This design was run with modified .lib files in place of the original ASAP7 PDK's. Gate delays, capacitances and power were changed (see the excerpt below), so these are not the results of the original ASAP7. The PDK's .lef, .gds and wire RC files are unchanged.

`src/rtl/mc_issue_scheduler_if.sv`:
```
// mc_issue_scheduler_if: thread issue request/grant handshake and multi-cycle writeback report.
interface mc_issue_scheduler_if #(
    parameter int THREADS = 4
);
    localparam int TW = (THREADS > 1) ? $clog2(THREADS) : 1;
    logic [THREADS-1:0] ts_request;
    logic [THREADS-1:0] ts_is_multicycle;
    logic [THREADS-1:0] issue_grant;
    logic               issue_valid;
    logic               issue_is_multicycle;
    logic [THREADS-1:0] mc_busy;
    logic               mc_wb_valid;
    logic [TW-1:0]      mc_wb_thread;
    modport master (
        output ts_request, ts_is_multicycle,
        input  issue_grant, issue_valid, issue_is_multicycle, mc_busy, mc_wb_valid, mc_wb_thread
    );
    modport slave (
        input  ts_request, ts_is_multicycle,
        output issue_grant, issue_valid, issue_is_multicycle, mc_busy, mc_wb_valid, mc_wb_thread
    );
endinterface

```
`src/rtl/mc_issue_scheduler.sv`:
```
// mc_issue_scheduler: round-robin issue arbiter with writeback-slot reservation and per-thread multi-cycle caps.
// Optional statistics counters are enabled by defining MC_ISSUE_STATS_EN.
module mc_issue_scheduler #(
    parameter int THREADS      = 4,
    parameter int LONG_LAT     = 5,
    parameter int SHORT_LAT    = 1,
    parameter int MAX_INFLIGHT = 2
) (
    input logic                 clk,
    input logic                 reset,
    mc_issue_scheduler_if.slave sched
`ifdef MC_ISSUE_STATS_EN
    ,
    output logic [31:0]         stat_grant_count,
    output logic [31:0]         stat_wb_conflict_count,
    output logic [31:0]         stat_inflight_stall_count
`endif
);
    localparam int TW = (THREADS > 1) ? $clog2(THREADS) : 1;

    logic [LONG_LAT:1]  res_q, res_d, mc_q, mc_d;
    logic [TW-1:0]      tid_q [1:LONG_LAT];
    logic [TW-1:0]      tid_d [1:LONG_LAT];
    logic [2:0]         inflight_q [THREADS];
    logic [2:0]         inflight_d [THREADS];
    logic [TW-1:0]      rr_ptr_q, rr_ptr_d;
    logic               mc_wb_valid_q;
    logic [TW-1:0]      mc_wb_thread_q;
    logic [THREADS-1:0] mc_busy_q, mc_busy_d;
    logic [THREADS-1:0] wb_blk, cap_blk, elig, inc, dec;
    logic [LONG_LAT:0]  lat_set;
    logic [TW-1:0]      win;
    logic               found, issue, mc_issue, retire;

    always_comb begin
        for (int t = 0; t < THREADS; t++) begin
            wb_blk[t]  = sched.ts_is_multicycle[t] ? res_q[LONG_LAT] : res_q[SHORT_LAT];
            cap_blk[t] = sched.ts_is_multicycle[t] && (inflight_q[t] >= 3'(MAX_INFLIGHT));
            elig[t]    = sched.ts_request[t] && !wb_blk[t] && !cap_blk[t];
        end
    end

    // Search starts just past the last winner so every thread gets a turn.
    always_comb begin
        found = 1'b0;
        win   = rr_ptr_q;
        for (int i = 1; i <= THREADS; i++) begin
            if (!found && elig[(int'(rr_ptr_q) + i) % THREADS]) begin
                found = 1'b1;
                win   = TW'((int'(rr_ptr_q) + i) % THREADS);
            end
        end
    end

    assign issue    = found && !reset;
    assign mc_issue = issue && sched.ts_is_multicycle[win];
    assign retire   = res_q[1] && mc_q[1];
    assign rr_ptr_d = issue ? win : rr_ptr_q;

    assign sched.issue_grant         = issue ? (THREADS'(1) << win) : '0;
    assign sched.issue_valid         = issue;
    assign sched.issue_is_multicycle = mc_issue;
    assign sched.mc_busy             = mc_busy_q;
    assign sched.mc_wb_valid         = mc_wb_valid_q;
    assign sched.mc_wb_thread        = mc_wb_thread_q;

    // A latency-L grant lands in slot L-1 after the edge; a latency-1 op needs no stored slot.
    always_comb begin
        lat_set = '0;
        lat_set[mc_issue ? LONG_LAT : SHORT_LAT] = issue;
        res_d = {1'b0, res_q[LONG_LAT:2] | lat_set[LONG_LAT:2]};
        mc_d  = {1'b0, mc_q[LONG_LAT:2]};
        mc_d[LONG_LAT-1] = mc_d[LONG_LAT-1] | mc_issue;
        for (int k = 1; k < LONG_LAT; k++) tid_d[k] = tid_q[k+1];
        tid_d[LONG_LAT] = '0;
        if (mc_issue) tid_d[LONG_LAT-1] = win;
    end

    always_comb begin
        for (int t = 0; t < THREADS; t++) begin
            inc[t]        = mc_issue && (win == TW'(t));
            dec[t]        = retire && (tid_q[1] == TW'(t));
            inflight_d[t] = inflight_q[t] + {2'b0, inc[t]} - {2'b0, dec[t]};
            mc_busy_d[t]  = inflight_d[t] != 3'd0;
        end
    end

    always_ff @(posedge clk) begin
        if (reset) begin
            res_q          <= '0;
            mc_q           <= '0;
            tid_q          <= '{default: '0};
            inflight_q     <= '{default: '0};
            rr_ptr_q       <= TW'(THREADS - 1);
            mc_wb_valid_q  <= 1'b0;
            mc_wb_thread_q <= '0;
            mc_busy_q      <= '0;
        end else begin
            res_q          <= res_d;
            mc_q           <= mc_d;
            tid_q          <= tid_d;
            inflight_q     <= inflight_d;
            rr_ptr_q       <= rr_ptr_d;
            mc_wb_valid_q  <= retire;
            mc_wb_thread_q <= retire ? tid_q[1] : mc_wb_thread_q;
            mc_busy_q      <= mc_busy_d;
        end
    end

`ifdef MC_ISSUE_STATS_EN
    logic [31:0] grant_cnt_q, conflict_cnt_q, stall_cnt_q;
    logic        conflict, stall;

    assign conflict = |(sched.ts_request & wb_blk & ~cap_blk);
    assign stall    = |(sched.ts_request & cap_blk & ~wb_blk);

    always_ff @(posedge clk) begin
        if (reset) begin
            grant_cnt_q    <= '0;
            conflict_cnt_q <= '0;
            stall_cnt_q    <= '0;
        end else begin
            grant_cnt_q    <= grant_cnt_q + {31'b0, issue};
            conflict_cnt_q <= conflict_cnt_q + {31'b0, conflict};
            stall_cnt_q    <= stall_cnt_q + {31'b0, stall};
        end
    end

    assign stat_grant_count          = grant_cnt_q;
    assign stat_wb_conflict_count    = conflict_cnt_q;
    assign stat_inflight_stall_count = stall_cnt_q;
`endif
endmodule
```
`src/flat_wrapper.sv`:
```
// flat-port wrapper written by rule: the top's interface ports become plain ports
module mc_issue_scheduler_flat 
#(
    parameter int THREADS      = 4,
    parameter int LONG_LAT     = 5,
    parameter int SHORT_LAT    = 1,
    parameter int MAX_INFLIGHT = 2
)
  (clk, reset, sched_ts_request, sched_ts_is_multicycle, sched_issue_grant, sched_issue_valid, sched_issue_is_multicycle, sched_mc_busy, sched_mc_wb_valid, sched_mc_wb_thread);
  mc_issue_scheduler_if #(.THREADS(THREADS)) sched_i ();
  input logic clk;
  input logic reset;
  input wire logic [$bits(sched_i.ts_request)-1:0] sched_ts_request;
  input wire logic [$bits(sched_i.ts_is_multicycle)-1:0] sched_ts_is_multicycle;
  output wire logic [$bits(sched_i.issue_grant)-1:0] sched_issue_grant;
  output wire logic [$bits(sched_i.issue_valid)-1:0] sched_issue_valid;
  output wire logic [$bits(sched_i.issue_is_multicycle)-1:0] sched_issue_is_multicycle;
  output wire logic [$bits(sched_i.mc_busy)-1:0] sched_mc_busy;
  output wire logic [$bits(sched_i.mc_wb_valid)-1:0] sched_mc_wb_valid;
  output wire logic [$bits(sched_i.mc_wb_thread)-1:0] sched_mc_wb_thread;
  assign sched_i.ts_request = sched_ts_request;
  assign sched_i.ts_is_multicycle = sched_ts_is_multicycle;
  assign sched_issue_grant = sched_i.issue_grant;
  assign sched_issue_valid = sched_i.issue_valid;
  assign sched_issue_is_multicycle = sched_i.issue_is_multicycle;
  assign sched_mc_busy = sched_i.mc_busy;
  assign sched_mc_wb_valid = sched_i.mc_wb_valid;
  assign sched_mc_wb_thread = sched_i.mc_wb_thread;
  mc_issue_scheduler #(.THREADS(THREADS), .LONG_LAT(LONG_LAT), .SHORT_LAT(SHORT_LAT), .MAX_INFLIGHT(MAX_INFLIGHT)) u_core (.clk(clk), .reset(reset), .sched(sched_i));
endmodule
```
`config.mk`:
```
export PLATFORM = asap7
export DESIGN_NAME = mc_issue_scheduler_flat
export DESIGN_NICKNAME = d
export VERILOG_FILES = /design/src/rtl/mc_issue_scheduler_if.sv /design/src/rtl/mc_issue_scheduler.sv /design/src/flat_wrapper.sv
export SDC_FILE = /design/constraint.sdc
export NUM_CORES = 1
export LEC_CHECK = 0
export BUFFER_PORTS_ARGS = -buffer_cell BUFx4_ASAP7_75t_R
export CAP_MARGIN = 30
export CORE_MARGIN = 1.2
export CORE_UTILIZATION = 50
export CORNER = TC
export DETAILED_ROUTE_END_ITERATION = 8
export HOLD_SLACK_MARGIN = 2.0
export PLACE_DENSITY_LB_ADDON = 0.05
export SYNTH_ARGS = -nofsm -noshare
export SYNTH_HDL_FRONTEND = slang
export SYNTH_SLANG_ARGS = --single-unit
export TC_NLDM_LIB_FILES = /design/modified/asap7sc7p5t_AO_RVT_TT_nldm_211120.lib /design/modified/asap7sc7p5t_INVBUF_RVT_TT_nldm_220122.lib /design/modified/asap7sc7p5t_OA_RVT_TT_nldm_211120.lib /design/modified/asap7sc7p5t_SIMPLE_RVT_TT_nldm_211120.lib /design/modified/asap7sc7p5t_SEQ_RVT_TT_nldm_220123.lib
```
`constraint.sdc`:
```
# times in ps, capacitances in fF
create_clock -name clk -period 560 [get_ports clk]
set_clock_uncertainty 15 [all_clocks]
set_input_delay 112 -clock clk [delete_from_list [all_inputs] [get_ports clk]]
set_output_delay 112 -clock clk [all_outputs]
set_load 2 [all_outputs]
```
`asap7_excerpts/config.mk`:
```
# Excerpt of asap7/config.mk
# A value set with ?= is a default, which the design's own settings replace.
export DONT_USE_CELLS          = *x1p*_ASAP7* *xp*_ASAP7*
export DONT_USE_CELLS          += SDF* ICG*
export PLACE_DENSITY ?= 0.60
export MIN_ROUTING_LAYER       ?= M2
export MIN_CLK_ROUTING_LAYER   ?= M4
export MAX_ROUTING_LAYER       ?= M7
```
`asap7_excerpts/tech.lef`:
```
# Excerpt of asap7/lef/asap7_tech_1x_201209.lef
LAYER M2
  TYPE ROUTING ;
  DIRECTION HORIZONTAL ;
  WIDTH 0.018 ;
  PITCH 0.045 0.036 ;
END M2
LAYER M3
  TYPE ROUTING ;
  DIRECTION VERTICAL ;
  PITCH 0.036 ;
  WIDTH 0.018 ;
END M3
LAYER M4
  TYPE ROUTING ;
  DIRECTION HORIZONTAL ;
  PITCH 0.048 ;
  WIDTH 0.024 ;
END M4
LAYER M5
  TYPE ROUTING ;
  DIRECTION VERTICAL ;
  PITCH 0.048 ;
  WIDTH 0.024 ;
END M5
LAYER M6
  TYPE ROUTING ;
  DIRECTION HORIZONTAL ;
  PITCH 0.064 ;
  WIDTH 0.032 ;
END M6
LAYER M7
  TYPE ROUTING ;
  DIRECTION VERTICAL ;
  PITCH 0.064 ;
  WIDTH 0.032 ;
  TYPE ROUTING ;
  DIRECTION VERTICAL ;
END M7
# Excerpt of asap7/lef/asap7sc7p5t_28_R_1x_220121a.lef
SITE asap7sc7p5t
  CLASS CORE ;
  SIZE 0.054 BY 0.270 ;
END asap7sc7p5t
```
`asap7_excerpts/setRC.tcl`:
```
# Excerpt of asap7/setRC.tcl
# kohm/um and fF/um, for estimates until the routed wires are extracted.
set_layer_rc -layer M2 -resistance 4.62311E-02 -capacitance 1.84542E-01
set_layer_rc -layer M3 -resistance 3.63251E-02 -capacitance 1.53955E-01
set_layer_rc -layer M4 -resistance 2.03083E-02 -capacitance 1.89434E-01
set_layer_rc -layer M5 -resistance 1.93005E-02 -capacitance 1.71593E-01
set_layer_rc -layer M6 -resistance 1.18619E-02 -capacitance 1.76146E-01
set_layer_rc -layer M7 -resistance 1.25311E-02 -capacitance 1.47030E-01
set_wire_rc -signal -resistance 3.23151E-02 -capacitance 1.73323E-01
set_wire_rc -clock -resistance 5.13971E-02 -capacitance 1.44549E-01
```
`asap7_excerpts/modified/cells.lib`:
```
/* Modified .lib (not the original ASAP7 values) */
/* Excerpt of the modified library that the flow read. Cells: for some kinds of gate, the type with
   the most instances after synthesis (run 1). It also covers part of the worst setup path after
   layout (run 1). Some of that path's arcs have their delay table, with only the index points near
   the path's slews and loads. Of an arc's conditions, only those that set its delay on the path are
   kept. Further tables are examples, with their first few index points only. All files have the
   units and conditions of the first. Everything else is left out. */
/* /design/modified/asap7sc7p5t_AO_RVT_TT_nldm_211120.lib (modified) */
library (asap7sc7p5t_AO_RVT_TT_nldm_211120) {
  delay_model : table_lookup;
  capacitive_load_unit (1,ff);
  leakage_power_unit : "1pW";
  time_unit : "1ps";
  voltage_unit : "1V";
  nom_voltage : 0.7;
  lu_table_template (delay_template_7x7_x1) {
    variable_1 : input_net_transition;
    variable_2 : total_output_net_capacitance;
  }
  cell (AO21x2_ASAP7_75t_R) {
    area : 0.10206;
    leakage_power () {
      value : 58.8316;
    }
    pin (Y) {
      direction : output;
      function : "(A1 * A2) + (B)";
    }
    pin (A1) {
      direction : input;
      capacitance : 0.472888;
      rise_capacitance : 0.472888;
      fall_capacitance : 0.466451;
    }
    pin (A2) {
      direction : input;
      capacitance : 0.48603;
      rise_capacitance : 0.48603;
      fall_capacitance : 0.485688;
    }
    pin (B) {
      direction : input;
      capacitance : 0.486579;
      rise_capacitance : 0.480425;
      fall_capacitance : 0.486579;
    }
  }
  cell (AO31x2_ASAP7_75t_R) {
    area : 0.23328;
    pin (Y) {
      direction : output;
      function : "(A1 * A2 * A3) + (B)";
      timing () {
        related_pin : "B";
        timing_sense : positive_unate;
        timing_type : combinational;
        when : "(A1 * A2 * !A3)";
        cell_rise (delay_template_7x7_x1) {
          index_1 ("20, 40");
          index_2 ("1.44, 2.88");
          values ( \
            "28.7958, 32.9164", \
            "35.3048, 39.4877" \
          );
        }
      }
    }
    pin (A1) {
      direction : input;
      capacitance : 0.941426;
      rise_capacitance : 0.931158;
      fall_capacitance : 0.941426;
    }
    pin (A2) {
      direction : input;
      capacitance : 0.876299;
      rise_capacitance : 0.876299;
      fall_capacitance : 0.874642;
    }
    pin (A3) {
      direction : input;
      capacitance : 0.867553;
      rise_capacitance : 0.867553;
      fall_capacitance : 0.865139;
    }
    pin (B) {
      direction : input;
      capacitance : 0.775009;
      rise_capacitance : 0.775009;
      fall_capacitance : 0.773964;
    }
  }
}
/* /design/modified/asap7sc7p5t_INVBUF_RVT_TT_nldm_220122.lib (modified) */
library (asap7sc7p5t_INVBUF_RVT_TT_nldm_211120) {
  lu_table_template (delay_template_7x7_x1) {
    variable_1 : input_net_transition;
    variable_2 : total_output_net_capacitance;
  }
  cell (BUFx2_ASAP7_75t_R) {
    area : 0.0729;
    leakage_power () {
      value : 65.4845;
    }
    pin (Y) {
      direction : output;
      function : "A";
    }
    pin (A) {
      direction : input;
      capacitance : 0.577021;
      rise_capacitance : 0.577021;
      fall_capacitance : 0.576968;
    }
  }
  cell (BUFx4_ASAP7_75t_R) {
    area : 0.10206;
    pin (Y) {
      direction : output;
      function : "A";
      timing () {
        related_pin : "A";
        timing_sense : positive_unate;
        timing_type : combinational;
        cell_rise (delay_template_7x7_x1) {
          index_1 ("5, 10, 20");
          index_2 ("2.88, 5.76");
          values ( \
            "21.858, 25.3768", \
            "23.3761, 27.0495", \
            "26.6589, 30.1626" \
          );
        }
      }
    }
    pin (A) {
      direction : input;
      capacitance : 0.581851;
      rise_capacitance : 0.581851;
      fall_capacitance : 0.581682;
    }
  }
  cell (INVx1_ASAP7_75t_R) {
    area : 0.04374;
    leakage_power () {
      value : 24.0446;
    }
    pin (Y) {
      direction : output;
      function : "!A";
      timing () {
        related_pin : "A";
        timing_sense : negative_unate;
        timing_type : combinational;
        cell_rise (delay_template_7x7_x1) {
          index_1 ("5, 10");
          index_2 ("0.72, 1.44, 2.88");
          values ( \
            "10.3607, 14.7619, 23.3633", \
            "13.049, 17.4239, 25.9693" \
          );
        }
      }
    }
    pin (A) {
      direction : input;
      capacitance : 0.495942;
      rise_capacitance : 0.495942;
      fall_capacitance : 0.495718;
    }
  }
}
/* /design/modified/asap7sc7p5t_OA_RVT_TT_nldm_211120.lib (modified) */
library (asap7sc7p5t_OA_RVT_TT_nldm_211120) {
  lu_table_template (delay_template_7x7_x1) {
    variable_1 : input_net_transition;
    variable_2 : total_output_net_capacitance;
  }
  cell (OA21x2_ASAP7_75t_R) {
    area : 0.10206;
    leakage_power () {
      value : 64.0159;
    }
    pin (Y) {
      direction : output;
      function : "(A1 * B) + (A2 * B)";
      timing () {
        related_pin : "A1";
        timing_sense : positive_unate;
        timing_type : combinational;
        cell_rise (delay_template_7x7_x1) {
          index_1 ("5, 10");
          index_2 ("1.44, 2.88");
          values ( \
            "19.5625, 22.9828", \
            "20.973, 24.391" \
          );
        }
      }
    }
    pin (A1) {
      direction : input;
      capacitance : 0.515856;
      rise_capacitance : 0.508845;
      fall_capacitance : 0.515856;
    }
    pin (A2) {
      direction : input;
      capacitance : 0.543949;
      rise_capacitance : 0.543049;
      fall_capacitance : 0.543949;
    }
    pin (B) {
      direction : input;
      capacitance : 0.532568;
      rise_capacitance : 0.532568;
      fall_capacitance : 0.525553;
    }
  }
}
/* /design/modified/asap7sc7p5t_SIMPLE_RVT_TT_nldm_211120.lib (modified) */
library (asap7sc7p5t_SIMPLE_RVT_TT_nldm_211120) {
  lu_table_template (delay_template_7x7_x1) {
    variable_1 : input_net_transition;
    variable_2 : total_output_net_capacitance;
  }
  power_lut_template (power_template_7x7_x1) {
    variable_1 : input_transition_time;
    variable_2 : total_output_net_capacitance;
  }
  cell (AND3x1_ASAP7_75t_R) {
    area : 0.08748;
    leakage_power () {
      value : 35.266;
    }
    pin (Y) {
      direction : output;
      function : "(A * B * C)";
    }
    pin (A) {
      direction : input;
      capacitance : 0.477702;
      rise_capacitance : 0.477173;
      fall_capacitance : 0.477702;
    }
    pin (B) {
      direction : input;
      capacitance : 0.447942;
      rise_capacitance : 0.447942;
      fall_capacitance : 0.438292;
    }
    pin (C) {
      direction : input;
      capacitance : 0.447355;
      rise_capacitance : 0.447355;
      fall_capacitance : 0.436814;
    }
  }
  cell (AND4x1_ASAP7_75t_R) {
    area : 0.10206;
    pin (Y) {
      direction : output;
      function : "(A * B * C * D)";
      timing () {
        related_pin : "C";
        timing_sense : positive_unate;
        timing_type : combinational;
        cell_rise (delay_template_7x7_x1) {
          index_1 ("5, 10, 20");
          index_2 ("0.72, 1.44, 2.88");
          values ( \
            "39.6069, 45.2668, 54.7566", \
            "41.0026, 46.6454, 56.14", \
            "43.4831, 49.1225, 58.6077" \
          );
        }
      }
    }
    pin (A) {
      direction : input;
      capacitance : 0.481642;
      rise_capacitance : 0.480705;
      fall_capacitance : 0.481642;
    }
    pin (B) {
      direction : input;
      capacitance : 0.447542;
      rise_capacitance : 0.447542;
      fall_capacitance : 0.438347;
    }
    pin (C) {
      direction : input;
      capacitance : 0.444936;
      rise_capacitance : 0.444936;
      fall_capacitance : 0.434233;
    }
    pin (D) {
      direction : input;
      capacitance : 0.459901;
      rise_capacitance : 0.459901;
      fall_capacitance : 0.44939;
    }
  }
  cell (FAx1_ASAP7_75t_R) {
    area : 0.20412;
    leakage_power () {
      value : 110.338;
    }
    pin (CON) {
      direction : output;
      function : "(!A * !B) + (!A * !CI) + (!B * !CI)";
      timing () {
        related_pin : "A";
        timing_sense : negative_unate;
        timing_type : combinational;
        cell_rise (delay_template_7x7_x1) {
          index_1 ("5, 10");
          index_2 ("0.72, 1.44, 2.88");
          values ( \
            "17.6807, 22.8672, 33.1836", \
            "19.1534, 24.3895, 34.6932" \
          );
        }
      }
    }
    pin (SN) {
      direction : output;
      function : "(A * B * !CI) + (A * !B * CI) + (!A * B * CI) + (!A * !B * !CI)";
    }
    pin (A) {
      direction : input;
      capacitance : 1.84523;
      rise_capacitance : 1.84152;
      fall_capacitance : 1.84523;
    }
    pin (B) {
      direction : input;
      capacitance : 2.01668;
      rise_capacitance : 2.01582;
      fall_capacitance : 2.01668;
    }
    pin (CI) {
      direction : input;
      capacitance : 1.5094;
      rise_capacitance : 1.50722;
      fall_capacitance : 1.5094;
    }
  }
  cell (NAND2x1_ASAP7_75t_R) {
    area : 0.08748;
    leakage_power () {
      value : 50.1795;
    }
    pin (Y) {
      direction : output;
      function : "(!A) + (!B)";
      timing () {
        related_pin : "A";
        timing_sense : negative_unate;
        timing_type : combinational;
        cell_rise (delay_template_7x7_x1) {
          index_1 ("5, 10, 20");
          index_2 ("1.44, 2.88");
          values ( \
            "13.4747, 19.314", \
            "15.3055, 21.1254", \
            "18.942, 24.834" \
          );
        }
      }
    }
    pin (A) {
      direction : input;
      capacitance : 1.0694;
      rise_capacitance : 1.0694;
      fall_capacitance : 1.03029;
    }
    pin (B) {
      direction : input;
      capacitance : 1.06956;
      rise_capacitance : 1.06795;
      fall_capacitance : 1.06956;
    }
  }
  cell (NOR2x1_ASAP7_75t_R) {
    area : 0.08748;
    leakage_power () {
      value : 36.1076;
    }
    pin (Y) {
      direction : output;
      function : "(!A * !B)";
      timing () {
        related_pin : "B";
        timing_sense : negative_unate;
        timing_type : combinational;
        cell_fall (delay_template_7x7_x1) {
          index_1 ("10, 20");
          index_2 ("0.72, 1.44, 2.88");
          values ( \
            "11.3261, 14.4271, 20.556", \
            "14.6026, 18.5426, 24.8338" \
          );
        }
      }
      internal_power () {
        related_pin : "B";
        rise_power (power_template_7x7_x1) {
          index_1 ("5, 10");
          index_2 ("0.72, 1.44");
          values ( \
            "0.193869, 0.197668", \
            "0.187722, 0.193569" \
          );
        }
      }
    }
    pin (A) {
      direction : input;
      capacitance : 0.741006;
      rise_capacitance : 0.71317;
      fall_capacitance : 0.741006;
    }
    pin (B) {
      direction : input;
      capacitance : 0.752713;
      rise_capacitance : 0.752713;
      fall_capacitance : 0.750885;
    }
  }
  cell (OR3x1_ASAP7_75t_R) {
    area : 0.08748;
    leakage_power () {
      value : 49.3933;
    }
    pin (Y) {
      direction : output;
      function : "(A) + (B) + (C)";
    }
    pin (A) {
      direction : input;
      capacitance : 0.490952;
      rise_capacitance : 0.490952;
      fall_capacitance : 0.489212;
    }
    pin (B) {
      direction : input;
      capacitance : 0.459041;
      rise_capacitance : 0.449647;
      fall_capacitance : 0.459041;
    }
    pin (C) {
      direction : input;
      capacitance : 0.459279;
      rise_capacitance : 0.449008;
      fall_capacitance : 0.459279;
    }
  }
  cell (OR3x2_ASAP7_75t_R) {
    area : 0.10206;
    pin (Y) {
      direction : output;
      function : "(A) + (B) + (C)";
      timing () {
        related_pin : "B";
        timing_sense : positive_unate;
        timing_type : combinational;
        cell_fall (delay_template_7x7_x1) {
          index_1 ("5, 10, 20");
          index_2 ("1.44, 2.88, 5.76, 11.52");
          values ( \
            "33.9061, 38.0138, 44.5729, 55.4708", \
            "35.0664, 39.175, 45.7261, 56.6613", \
            "37.4157, 41.5257, 48.0905, 59.0403" \
          );
        }
      }
    }
    pin (A) {
      direction : input;
      capacitance : 0.490912;
      rise_capacitance : 0.490912;
      fall_capacitance : 0.490295;
    }
    pin (B) {
      direction : input;
      capacitance : 0.457423;
      rise_capacitance : 0.447985;
      fall_capacitance : 0.457423;
    }
    pin (C) {
      direction : input;
      capacitance : 0.48179;
      rise_capacitance : 0.472183;
      fall_capacitance : 0.48179;
    }
  }
  cell (XNOR2x2_ASAP7_75t_R) {
    area : 0.16038;
    leakage_power () {
      value : 92.2494;
    }
    pin (Y) {
      direction : output;
      function : "(A * B) + (!A * !B)";
      timing () {
        related_pin : "A";
        timing_sense : positive_unate;
        timing_type : combinational;
        when : "B";
        cell_rise (delay_template_7x7_x1) {
          index_1 ("5, 10");
          index_2 ("1.44, 2.88");
          values ( \
            "28.1536, 32.9049", \
            "29.638, 34.3887" \
          );
        }
      }
      internal_power () {
        related_pin : "B";
        when : "!A";
        rise_power (power_template_7x7_x1) {
          index_1 ("5, 10");
          index_2 ("1.44, 2.88");
          values ( \
            "0.445619, 0.452751", \
            "0.442016, 0.448853" \
          );
        }
      }
    }
    pin (A) {
      direction : input;
      capacitance : 0.807304;
      rise_capacitance : 0.803766;
      fall_capacitance : 0.807304;
    }
    pin (B) {
      direction : input;
      capacitance : 0.780489;
      rise_capacitance : 0.780489;
      fall_capacitance : 0.693689;
    }
  }
}
/* /design/modified/asap7sc7p5t_SEQ_RVT_TT_nldm_220123.lib (modified) */
library (asap7sc7p5t_SEQ_RVT_TT_nldm_220123) {
  lu_table_template (delay_template_7x7) {
    variable_1 : input_net_transition;
    variable_2 : total_output_net_capacitance;
  }
  power_lut_template (passive_power_template_7x1) {
    variable_1 : input_transition_time;
  }
  cell (DFFHQNx1_ASAP7_75t_R) {
    area : 0.2916;
    leakage_power () {
      value : 82.7053;
    }
    pin (QN) {
      direction : output;
      function : "IQN";
      timing () {
        related_pin : "CLK";
        timing_sense : non_unate;
        timing_type : rising_edge;
        cell_rise (delay_template_7x7) {
          index_1 ("5, 10, 20");
          index_2 ("0.72, 1.44");
          values ( \
            "38.915, 42.9596", \
            "40.3474, 44.3965", \
            "43.0518, 47.102" \
          );
        }
      }
    }
    pin (CLK) {
      direction : input;
      capacitance : 0.450999;
      rise_capacitance : 0.450744;
      fall_capacitance : 0.450999;
      internal_power () {
        when : "(!D * !QN)";
        fall_power (passive_power_template_7x1) {
          index_1 ("5, 10, 20");
          values ( \
            "0.407424, 0.404988, 0.400799" \
          );
        }
      }
    }
    pin (D) {
      direction : input;
      capacitance : 0.530881;
      rise_capacitance : 0.530881;
      fall_capacitance : 0.527921;
    }
    ff (IQN,IQNN) {
      clocked_on : "CLK";
      next_state : "!D";
    }
  }
}
```
(results with the modified .lib)
## Cells and area after synthesis (run 1), for the excerpt's cell types

Instances and area:

| library cell | number | area of all instances (µm²) |
|---|---|---|
| DFFHQNx1 | 33 | 9.623 |
| INVx1 | 19 | 0.831 |
| NOR2x1 | 18 | 1.575 |
| XNOR2x2 | 12 | 1.925 |
| AND3x1 | 11 | 0.962 |
| NAND2x1 | 11 | 0.962 |
| OA21x2 | 7 | 0.714 |
| BUFx2 | 7 | 0.510 |
| AND4x1 | 6 | 0.612 |
| AO21x2 | 5 | 0.510 |
| OR3x1 | 5 | 0.437 |
| FAx1 | 4 | 0.816 |
| AO31x2 | 3 | 0.700 |
| OR3x2 | 1 | 0.102 |
| types not in the excerpt (19) | 41 | 4.913 |
| all cells | 183 | 25.194 |

## Slew, load and delay along the final worst setup path (run 1)

Loads are pin plus wire capacitance. Wire resistance can move a delay away from a plain table lookup.

| start of the path | value |
|---|---|
| path kind | input to output |
| arrival at the input port | 112.0 ps |

Arc by arc:

| library cell | pins | edges | wire delay to the input (ps) | input slew (ps) | fanout | load (fF) | cell delay (ps) |
|---|---|---|---|---|---|---|---|
| BUFx4 | A->Y | rise->rise | 0.1 | 0.2 | 4 | 2.64 | 20.1 |
| AND4x1 | C->Y | rise->rise | 0.2 | 12.0 | 1 | 0.81 | 42.2 |
| AO31x2 | B->Y | rise->rise | 0.1 | 21.1 | 3 | 2.60 | 32.4 |
| NOR2x1 | B->Y | rise->fall | 0.3 | 19.0 | 2 | 1.35 | 17.6 |
| OR3x2 | B->Y | fall->fall | 0.1 | 19.0 | 8 | 5.59 | 47.2 |
| BUFx3 | A->Y | fall->fall | 0.8 | 29.5 | 3 | 2.10 | 23.9 |
| NAND2x1 | A->Y | fall->rise | 0.2 | 9.4 | 3 | 1.44 | 15.0 |
| AO221x2 | B1->Y | rise->rise | 0.1 | 25.7 | 4 | 2.42 | 38.4 |
| AND3x1 | B->Y | rise->rise | 0.3 | 20.3 | 1 | 0.67 | 35.5 |
| BUFx4 | A->Y | rise->rise | 0.1 | 16.5 | 1 | 2.37 | 24.8 |

| at the end point | value |
|---|---|
| arrival | 411.5 ps |
| data required time | 433.0 ps |
| setup slack | 21.5 ps |

(results with the modified .lib)
==> flow_summary.yaml, run 1 <==
timing:
  relSlewSlack: 0.585
  tightest_slew_ps: 133
  fmax_ghz: 1.86
  period_needed_ps: 539
  finalHoldViolCount: 0
  drv_slew: 0
  rsz0062_at_grt: "false"
  setup_tns_ps: 0
  finalSetupViolations: 0
  finalCritPeriodShare: 0.962
finish:
  drive_gt1_frac: 0.429
  diodes: 0
  final_nets: 225
  syn_to_final_growth_pct: 17.5
  fin_cells: 262
global_routing:
  grt_pass1_vias: 1553
  grt_overflow: 0
  grt_max_degree: 19
  grt_first_pass_wirelength_um: 677
  grt_usage: 0.0600
clocking:
  cts_root_buffer: "BUFx2"
  cts_hold_buf: 0
  cts_setup_buffers: 0
  cts_resized: 0
  cts_tree: "built"
  htree_levels: 2
  clk_pin_slew_ps: 30
  clk_latency_ps: 48
  cts_sinks: 33
  cts_made_buffers: 5
  cts_buffer_depth: 2
min_path:
  hp-class: "reg2reg"
setup_path:
  arrival_ps: 412
  required_ps: 433
  setup.worst_path.class: "in2out"
  cp-end-kind: "primary output"
  crit_path_start_kind: "input pin"
  crit_fanout: 8
synth:
  ys_warn_count: 1
  netlist_area_sq_um: 25.2
  synth_top_area_cell: "DFFHQNx1"
  synth_xor_area_frac: 0.0764
  synth_area_leaders: "DFFHQNx1 38%, XNOR2x2 7.6%, NOR2x1 6.3%"
  synth_compound_gate_area_share: 0.153
  synth_comb_area_leader: "simple AND/OR/NAND/NOR gates"
  syn_avg_cell_area_sq_um: 0.138
  synth_cells: 183
  syn_nets: 197
  ys_ff_latch: 33
  ys_seq_area_frac: 0.382
  synth.distinct_cells: 33
  synth.top_cell.area_share: 0.382
  synth_fa_ha_area_frac: 0.0324
  synthSimpleGateAreaFrac: 0.290
floorplanning:
  die_x_um: 9.50
  start_util: 0.532
  core_sq_um: 47.4
  die_h_um: 9.50
  die_area_sq_um: 90.2
  fp-row-count: 25
  io_pins: 23
drt:
  wl_um: 413
  first_pass_iters: 2
  wl_m4_um: 34
  drc: 0
  drt_iter0_markers: 11
  wl_m3_um: 209
  viasPerCell: 6.24
  ant_nets: 0
  drt-m2-wl_um: 160
  vias: 1636
  routedWlPerCell_um: 1.58
  maxUsedRoutingLayer: "M5"
placement:
  io_buffers: 22
  dp_hpwl_um: 323
  dp.cells: 254
  place_congestion: 0.518
power:
  peakVddDrop_v: 0.00112
  leakage_nw: 11.1
  p_total_mw: 0.162
  powerDensity_nw_per_um2: 5490
job:
  drv_cap: 0
outcome:
  status: "finished, final reports clean"
==> final timing paths <==
kind	start	to	slack [ps]	cells after the start
worst max-delay path	sched_ts_is_multicycle[1]	sched_issue_is_multicycle	21	10
worst min-delay path	u_core.tid_d[7]	u_core.tid_d[9]	24	1
worst max register to register	u_core.inflight_q[1]	u_core.sched.mc_busy[2]	66	13
worst min register to register	u_core.tid_d[7]	u_core.tid_d[9]	24	1
==> where the power goes <==
part	switching (mW)	internal [mW]
Clock	0.0246	0.0227
Sequential	0.00373	0.0573
Combinational	0.0242	0.0300
==> metal layers <==
layer	track usage	up-vias
M7	0	-
M1	-	653
M5	0.0185	0
M4	0.0265	15
M3	0.124	74
M2	0.121	894
M6	0	0
==> worst max-delay path, cell delays in order <==
cell and delay, ps:
BUFx4 20, AND4x1 42, AO31x2 32, NOR2x1 18
OR3x2 47, BUFx3 24, NAND2x1 15, AO221x2 38
AND3x1 36, BUFx4 25
==> final cells by class <==
type	count	area, sq um
fill	293	17.8
timing repair buffer	29	2.86
tap	50	1.46
inverter	21	1.02
clock buffer	6	0.569
multi-input combinational	121	13.9
clock inverter	2	0.175
sequential	33	9.62
==> sequential cells by signal, summed over array words and instances, names as in the netlist <==
signal                     count
u_core.inflight_q             12
u_core.res_q                   1
u_core.tid_q                   2
u_core.rr_ptr_q                2
u_core.sched.mc_wb_valid       1
u_core.mc_q                    3
u_core.sched.mc_busy           4
u_core.sched.mc_wb_thread      2
u_core.tid_d                   6
==> through the flow <==
step	hold WS, ps	utilization	setup slack, ps	instance area, sq um
floorplan	27.9	-	25.7	25.2
CTS	24.2	0.625	22.1	29.6
global placement	27.9	0.609	0.656	28.9
detailed placement	28.6	0.609	-5.43	28.9
finish	24.2	0.625	21.5	29.6
global route	25.1	0.625	11.5	29.6
==> layout by cell type (no fill, tap or decap), types with 2 or more instances in the layout <==
master    synthesis  layout
AO31x2            3       3
OA31x2            2       2
NOR2x1           18      18
AND3x1           11      11
DFFHQNx1         33      33
OAI21x1           3       3
OA211x2           2       2
INVx4             1       3
BUFx3             0       7
AND3x2            4       4
NAND2x1          11      11
AOI21x1           3       3
AND4x1            6       6
XNOR2x2          12      12
OR3x1             5       5
BUFx4             0      22
OA21x2            7       7
AO221x2           2       2
AND2x2            8       8
NAND3x1           2       2
AO21x2            5       5
OR2x2             3       3
BUFx2             7       5
FAx1              4       4
OR5x1             2       2
INVx1            19      19
NOR3x1            2       2
==> cell usage after synthesis <==
library cell,count
FAx1,4
NAND3x1,2
NOR2x2,1
BUFx2,7
DFFHQNx1,33
OR5x1,2
AOI21x1,3
XNOR2x2,12
OR3x1,5
OA31x2,2
BUFx6f,1
AO221x2,2
OR3x2,1
AO31x2,3
NAND2x1,11
AND4x2,1
AND2x2,8
AND2x4,1
INVx1,19
AO21x2,5
AND3x1,11
AND4x1,6
NOR2x1,18
AO21x1,1
OR2x2,3
INVx5,1
OAI21x1,3
AND3x2,4
OA211x2,2
OA21x2,7
INVx4,1
NOR3x1,2
AOI22x1,1
==> kinds of logic (layout without fill, tap and decap cells) <==
group | Yosys count | count (layout)
adder cells (fa/ha/maj) | 4 | 4
XOR/XNOR | 12 | 12
AO/OA/AOI/OAI | 29 | 29
AND/OR/NAND/NOR | 76 | 76
flip-flops | 33 | 33
buffers and inverters | 29 | 58
Note: power is estimated with default switching activity, not from simulation.
==> run 2: changes to the inputs <==
--- a/config.mk
+++ b/config.mk
@@ -5,6 +5,7 @@
 export SDC_FILE = /design/constraint.sdc
 export NUM_CORES = 1
 export LEC_CHECK = 0
+export ABC_AREA = 1
 export BUFFER_PORTS_ARGS = -buffer_cell BUFx4_ASAP7_75t_R
 export CAP_MARGIN = 30
 export CORE_MARGIN = 1.2
==> constraint.sdc (replaced) <==
# times in ps, capacitances in fF
create_clock -name clk -period 480 [get_ports clk]
set_clock_uncertainty 15 [all_clocks]
set_input_delay 96 -clock clk [delete_from_list [all_inputs] [get_ports clk]]
set_output_delay 96 -clock clk [all_outputs]
set_load 2 [all_outputs]
(results with the modified .lib)
==> run 2 against run 1 <==
Effect of this change: the run now ends with negative setup slack unresolved; sequential share of layout area down 11 points; core utilization is 13 points higher; via count is 45% higher; largest cell class unchanged; first-iteration DRC count increased by 82%; synthesized cell count grew 31%; power grew to 4.5 times the previous value; routed wire length is 49% higher; final area rose by 50%; register-to-register slack got worse by 68 ps; largest power group is now combinational cells; non-clock buffer count is 84 higher.
==> flow_summary.yaml, run 2 <==
placement:
  dp_hpwl_um: 474
  place_congestion: 0.573
  io_buffers: 22
floorplanning:
  core_sq_um: 58.8
  start_util: 0.521
  die_x_um: 10.2
  fp-row-count: 28
  die_area_sq_um: 105
  die_h_um: 10.2
  io_pins: 23
finish:
  syn_to_final_growth_pct: 45.1
  diodes: 0
  largest_reg_flops: 12
  final_nets: 368
  drive_gt1_frac: 0.485
  layout_commonest_cell: "BUFx3"
  utilization: 0.756
  mostFrequentLayoutCells: "83 x BUFx3, 38 x OAI21x1, 31 x DFFHQNx1"
  top_register: "u_core.inflight_q"
setup_path:
  reg2reg_slack_ps: -2
  crit_fanout: 7
  reg2regPathDepth: 18
  setup.worst_path.class: "reg2out"
  r2r-start: "u_core.res_q[1]"
  r2r_end: "u_core.sched.mc_busy[2]"
  crit_path_start_kind: "flop"
  required_ps: 369
  arrival_ps: 386
  cp-end-kind: "primary output"
timing:
  relSlewSlack: 0.563
  setup_ws_ps: -16.8
  setup_tns_ps: -45.2
  finalSetupViolations: 5
  drv_slew: 0
  period_needed_ps: 497
  rsz0062_at_grt: "true"
  finalCritPeriodShare: 1.04
  tightest_slew_ps: 140
  fmax_ghz: 2.01
  finalHoldViolCount: 0
clocking:
  cts_buffer_depth: 2
  cts_root_buffer: "BUFx2"
  cts_sinks: 33
  cts_tree: "built"
  htree_levels: 2
  clk_pin_slew_ps: 28
  clk_latency_ps: 47
  cts_made_buffers: 5
synth:
  synth_top_area_cell: "DFFHQNx1"
  netlist_area_sq_um: 30.6
  syn_avg_cell_area_sq_um: 0.128
  ys_ff_latch: 33
  synth.top_cell.area_share: 0.314
  synth_cells: 240
  yosysMostFrequentCell: "OAI21x1"
  synth.distinct_cells: 28
  ys_warn_count: 1
  synth_area_leaders: "DFFHQNx1 31%, OAI21x1 14%, NOR2x1 10%"
  syn_nets: 254
  ys_seq_area_frac: 0.314
  synth_ff_type: "DFFHQNx1"
  async_flop_share: 0
  synth_common_cells: "38 x OAI21x1, 35 x NOR2x1, 33 x DFFHQNx1, 33 x INVx1, 20 x AOI21x1"
min_path:
  min_to: "u_core.tid_d[8]"
  whs_path_depth: 1
  hp-class: "reg2reg"
  holdCritStartpoint: "u_core.tid_d[6]"
drt:
  first_pass_iters: 4
  routedWlPerCell_um: 1.49
  wl_um: 614
  drc: 0
  viasPerCell: 5.79
  drt_iter0_markers: 20
  ant_nets: 0
  vias: 2379
global_routing:
  grt_first_pass_wirelength_mm: 1.00
  grt_max_degree: 24
  grt_usage: 0.0773
  grt_pass1_vias: 2276
  grt_overflow: 0
outcome:
  violations: "negative setup slack"
  status: "finished with violations"
power:
  powerDensity_nw_per_um2: 16500
  peakVddDrop_v: 0.00489
  leakage_nw: 19.1
job:
  drv_cap: 0
[run 2: metrics by stage]
stage / hold WS, ps / area [sq um] / worst slack (ps) / total power [mW] / cells
after floorplan: 27.9 / 30.7 / -13.0 / 0.349 / 240
after global placement: 28.1 / 39.4 / -33.3 / 0.521 / 372
after detailed placement: 28.2 / 39.4 / -38.8 / 0.522 / 372
after CTS: 25.1 / 42.0 / -21.3 / 0.646 / 395
after global routing: 27.1 / 44.4 / -37.9 / 0.760 / 411
final: 25.6 / 44.4 / -16.8 / 0.734 / 411
[run 2: layer usage]
layer  routed length, um  GRT usage
M2                   243      0.175
M3                   311      0.154
M4                    41     0.0235
M5                    18     0.0223
M6                     0          0
M7                     0          0
[run 2: critical path: stages (launching register included)]
cell and delay (ps):
DFFHQNx2 67, OAI21x1 21, INVx2 14, AOI21x1 17, NOR2x1 19, OAI21x1 28
INVx4 23, NOR2x1 18, NOR2x1 17, OAI21x1 26, OAI21x1 24, NAND2x2 19
AND2x4 28, BUFx6f 15
[run 2: layout make-up]
type / instances / area (sq um)
Inverter: 37 / 1.88
Multi-Input combinational cell: 164 / 19.7
Tap cell: 56 / 1.63
Clock buffer: 6 / 0.539
Fill cell: 307 / 14.3
Sequential cell: 33 / 9.65
Timing Repair Buffer: 113 / 10.9
Clock inverter: 2 / 0.131
[run 2: how the worst max path moves through the flow]
stage | from | cells past startpoint | endpoint | slack (ps)
after floorplan | sched_ts_is_multicycle[3] | 12 | sched_issue_is_multicycle | -13
after global placement | sched_ts_is_multicycle[1] | 16 | u_core.sched.mc_busy[1] | -33
after detailed placement | sched_ts_is_multicycle[0] | 17 | u_core.sched.mc_busy[1] | -39
after CTS | u_core.res_q[1] | 14 | sched_issue_is_multicycle | -21
after global routing | u_core.res_q[1] | 13 | sched_issue_is_multicycle | -38
final | u_core.res_q[1] | 13 | sched_issue_is_multicycle | -17
[run 2: logic make-up after synthesis]
| family | synth area share |
|---|---|
| buf+inv | 0.0719 |
| xor+xnor | 0.0681 |
| flops | 0.314 |
| compound gates | 0.271 |
| simple gates | 0.248 |
| fa+ha+maj | 0.0267 |
[run 2: power by group]
group          leakage [nW]  switching (mW)  internal, mW
clock                 0.338          0.0265        0.0236
sequential             2.66         0.00891        0.0767
combinational          16.1           0.268         0.330
total                  19.1           0.304         0.430
[run 2: repair_timing]
action	in CTS	in global routing
pin swaps	22	24
gates cloned	0	0
setup buffers	15	18
endpoints found under the setup margin	7	12
hold buffers	0	0
resized for setup	19	22
==> run 3: changes to the inputs <==
--- a/config.mk
+++ b/config.mk
@@ -9,7 +9,7 @@
 export BUFFER_PORTS_ARGS = -buffer_cell BUFx4_ASAP7_75t_R
 export CAP_MARGIN = 30
 export CORE_MARGIN = 1.2
-export CORE_UTILIZATION = 50
+export CORE_UTILIZATION = 53
 export CORNER = TC
 export DETAILED_ROUTE_END_ITERATION = 8
 export HOLD_SLACK_MARGIN = 2.0
(results with the modified .lib)
==> run 3 against run 2 <==
Effect of this change: the run still ends with negative setup slack unresolved; core utilization rose by 3.8 points; via count fell by 2.7%; routed wire length fell by 4.2%; final cell count fell by 1.5%; final area fell by 2.2%; hold slack got worse by 0.55 ps; global-route usage fell by 0.25 points; sequential power fell by 0.9%; fmax fell by 2.1%; register-to-register slack got worse by 3 ps.
==> flow_summary.yaml, run 3 (synthesis gave the netlist of run 2 again) <==
min_path:
  hp-class: "reg2reg"
placement:
  place_congestion: 0.592
  placed_cell_area_sq_um: 39.2
  io_buffers: 22
  dp_hpwl_um: 463
drt:
  drt_iter0_markers: 12
  routedWlPerCell_um: 1.45
  ant_nets: 0
  first_pass_iters: 3
  viasPerCell: 5.71
  vias: 2314
  wl_um: 588
  drc: 0
floorplanning:
  fp-row-count: 27
  die_area_sq_um: 100
  core_sq_um: 54.7
  die_x_um: 10
  die_h_um: 10
  start_util: 0.560
  io_pins: 23
job:
  drv_cap: 0
timing:
  period_needed_ps: 507
  finalSetupViolations: 8
  tightest_slew_ps: 135
  drv_slew: 0
  finalHoldViolCount: 0
  setup_ws_ps: -27.4
  relSlewSlack: 0.579
  rsz0062_at_grt: "true"
  fmax_ghz: 1.97
  finalCritPeriodShare: 1.06
clocking:
  cts_root_buffer: "BUFx2"
  cts_made_buffers: 5
  clk_latency_ps: 49
  cts_hold_buf: 0
  cts_sinks: 33
  clk_pin_slew_ps: 31
  htree_levels: 2
  cts_buffer_depth: 2
  cts_tree: "built"
finish:
  final_nets: 364
  drive_gt1_frac: 0.459
  fill_cells: 266
  finalInstanceArea_sq_um: 43.5
  mostFrequentLayoutCells: "84 x BUFx3, 38 x OAI21x1, 32 x DFFHQNx1"
  diodes: 0
  syn_to_final_growth_pct: 42.0
  top_register: "u_core.inflight_q"
  layout_commonest_cell: "BUFx3"
  largest_reg_flops: 12
power:
  powerDensity_nw_per_um2: 16600
  leakage_nw: 18.4
  p_total_mw: 0.721
  peakVddDrop_v: 0.00599
global_routing:
  top_usage_layer: "M2"
  m2_usage: 0.164
  grt_pass1_vias: 2201
  m3_usage: 0.157
  grt_first_pass_wirelength_um: 955
  grt_overflow: 0
  grt_max_degree: 24
  grt_util_m4: 0.0217
  grt_usage: 0.0748
setup_path:
  cp-end-kind: "primary output"
  setup.worst_path.class: "reg2out"
  crit_path_start_kind: "flop"
  arrival_ps: 396
  required_ps: 369
  crit_fanout: 7
outcome:
  status: "finished with violations"
  violations: "negative setup slack"
run 3: cell count changes in the layout (fill, tap and decap cells not counted), sizes merged:
cell / change
BUF: -3
INV: -1
run 3: metal layers:
metal  vias to the layer above  wire length, um
M7                           -                0
M6                           0                0
M5                           0               13
M4                          19               41
M3                          87              309
M2                        1229              223
M1                         979                -
run 3: final timing paths:
check | startpoint | cells after the start | slack, ps | endpoint
worst min register to register | u_core.tid_d[4] | 1 | 25 | u_core.tid_d[6]
worst max register to register | u_core.rr_ptr_q[0] | 18 | -5 | u_core.sched.mc_busy[3]
worst max-delay path | u_core.rr_ptr_q[0] | 14 | -27 | sched_issue_is_multicycle
worst min-delay path | u_core.tid_d[4] | 1 | 25 | u_core.tid_d[6]
run 3: worst max-delay path: stages, from the launching register on:
cell and delay [ps]:
DFFHQNx1 62, INVx4 33, BUFx3 23, AOI21x1 11, BUFx3 20, OAI22x1 13
OAI21x1 24, AOI21x1 33, BUFx3 26, OAI21x1 12, INVx2 15, OAI21x1 13
NAND2x2 17, AND2x4 28, BUFx6f 15
run 3: layout make-up:
| cell class | count | area [sq um] | area share |
|---|---|---|---|
| Clock inverter | 1 | 0.102 | 0.00235 |
| Inverter | 37 | 1.79 | 0.0413 |
| Clock buffer | 7 | 0.773 | 0.0178 |
| Tap cell | 54 | 1.57 | 0.0362 |
| Sequential cell | 33 | 9.64 | 0.222 |
| Multi-Input combinational cell | 164 | 19.3 | 0.445 |
| Timing Repair Buffer | 109 | 10.2 | 0.236 |
run 3: through the flow:
stage | utilization | setup slack (ps) | std cells | hold slack, ps | setup TNS [ps]
2_1_floorplan | - | -13.0 | 240 | 27.9 | -47.2
3_3_place_gp | 0.717 | -40.2 | 369 | 28.2 | -342
3_5_place_dp | 0.717 | -45.0 | 369 | 28.4 | -367
4_1_cts | 0.767 | -26.0 | 391 | 26.2 | -69.7
5_1_grt | 0.794 | -43.4 | 405 | 27.9 | -271
6_report | 0.794 | -27.4 | 405 | 25.1 | -96.1
run 3: power by group:
part	internal (mW)	switching [mW]	leakage (nW)
clock	0.0368	0.0286	0.518
sequential	0.0764	0.00848	2.64
combinational	0.312	0.259	15.3
run 3: what timing repair did:
action / CTS / global route
gates resized for setup: 21 / 5
setup buffers: 14 / 15
pin swaps: 14 / 19
setup endpoints to repair: 7 / 12
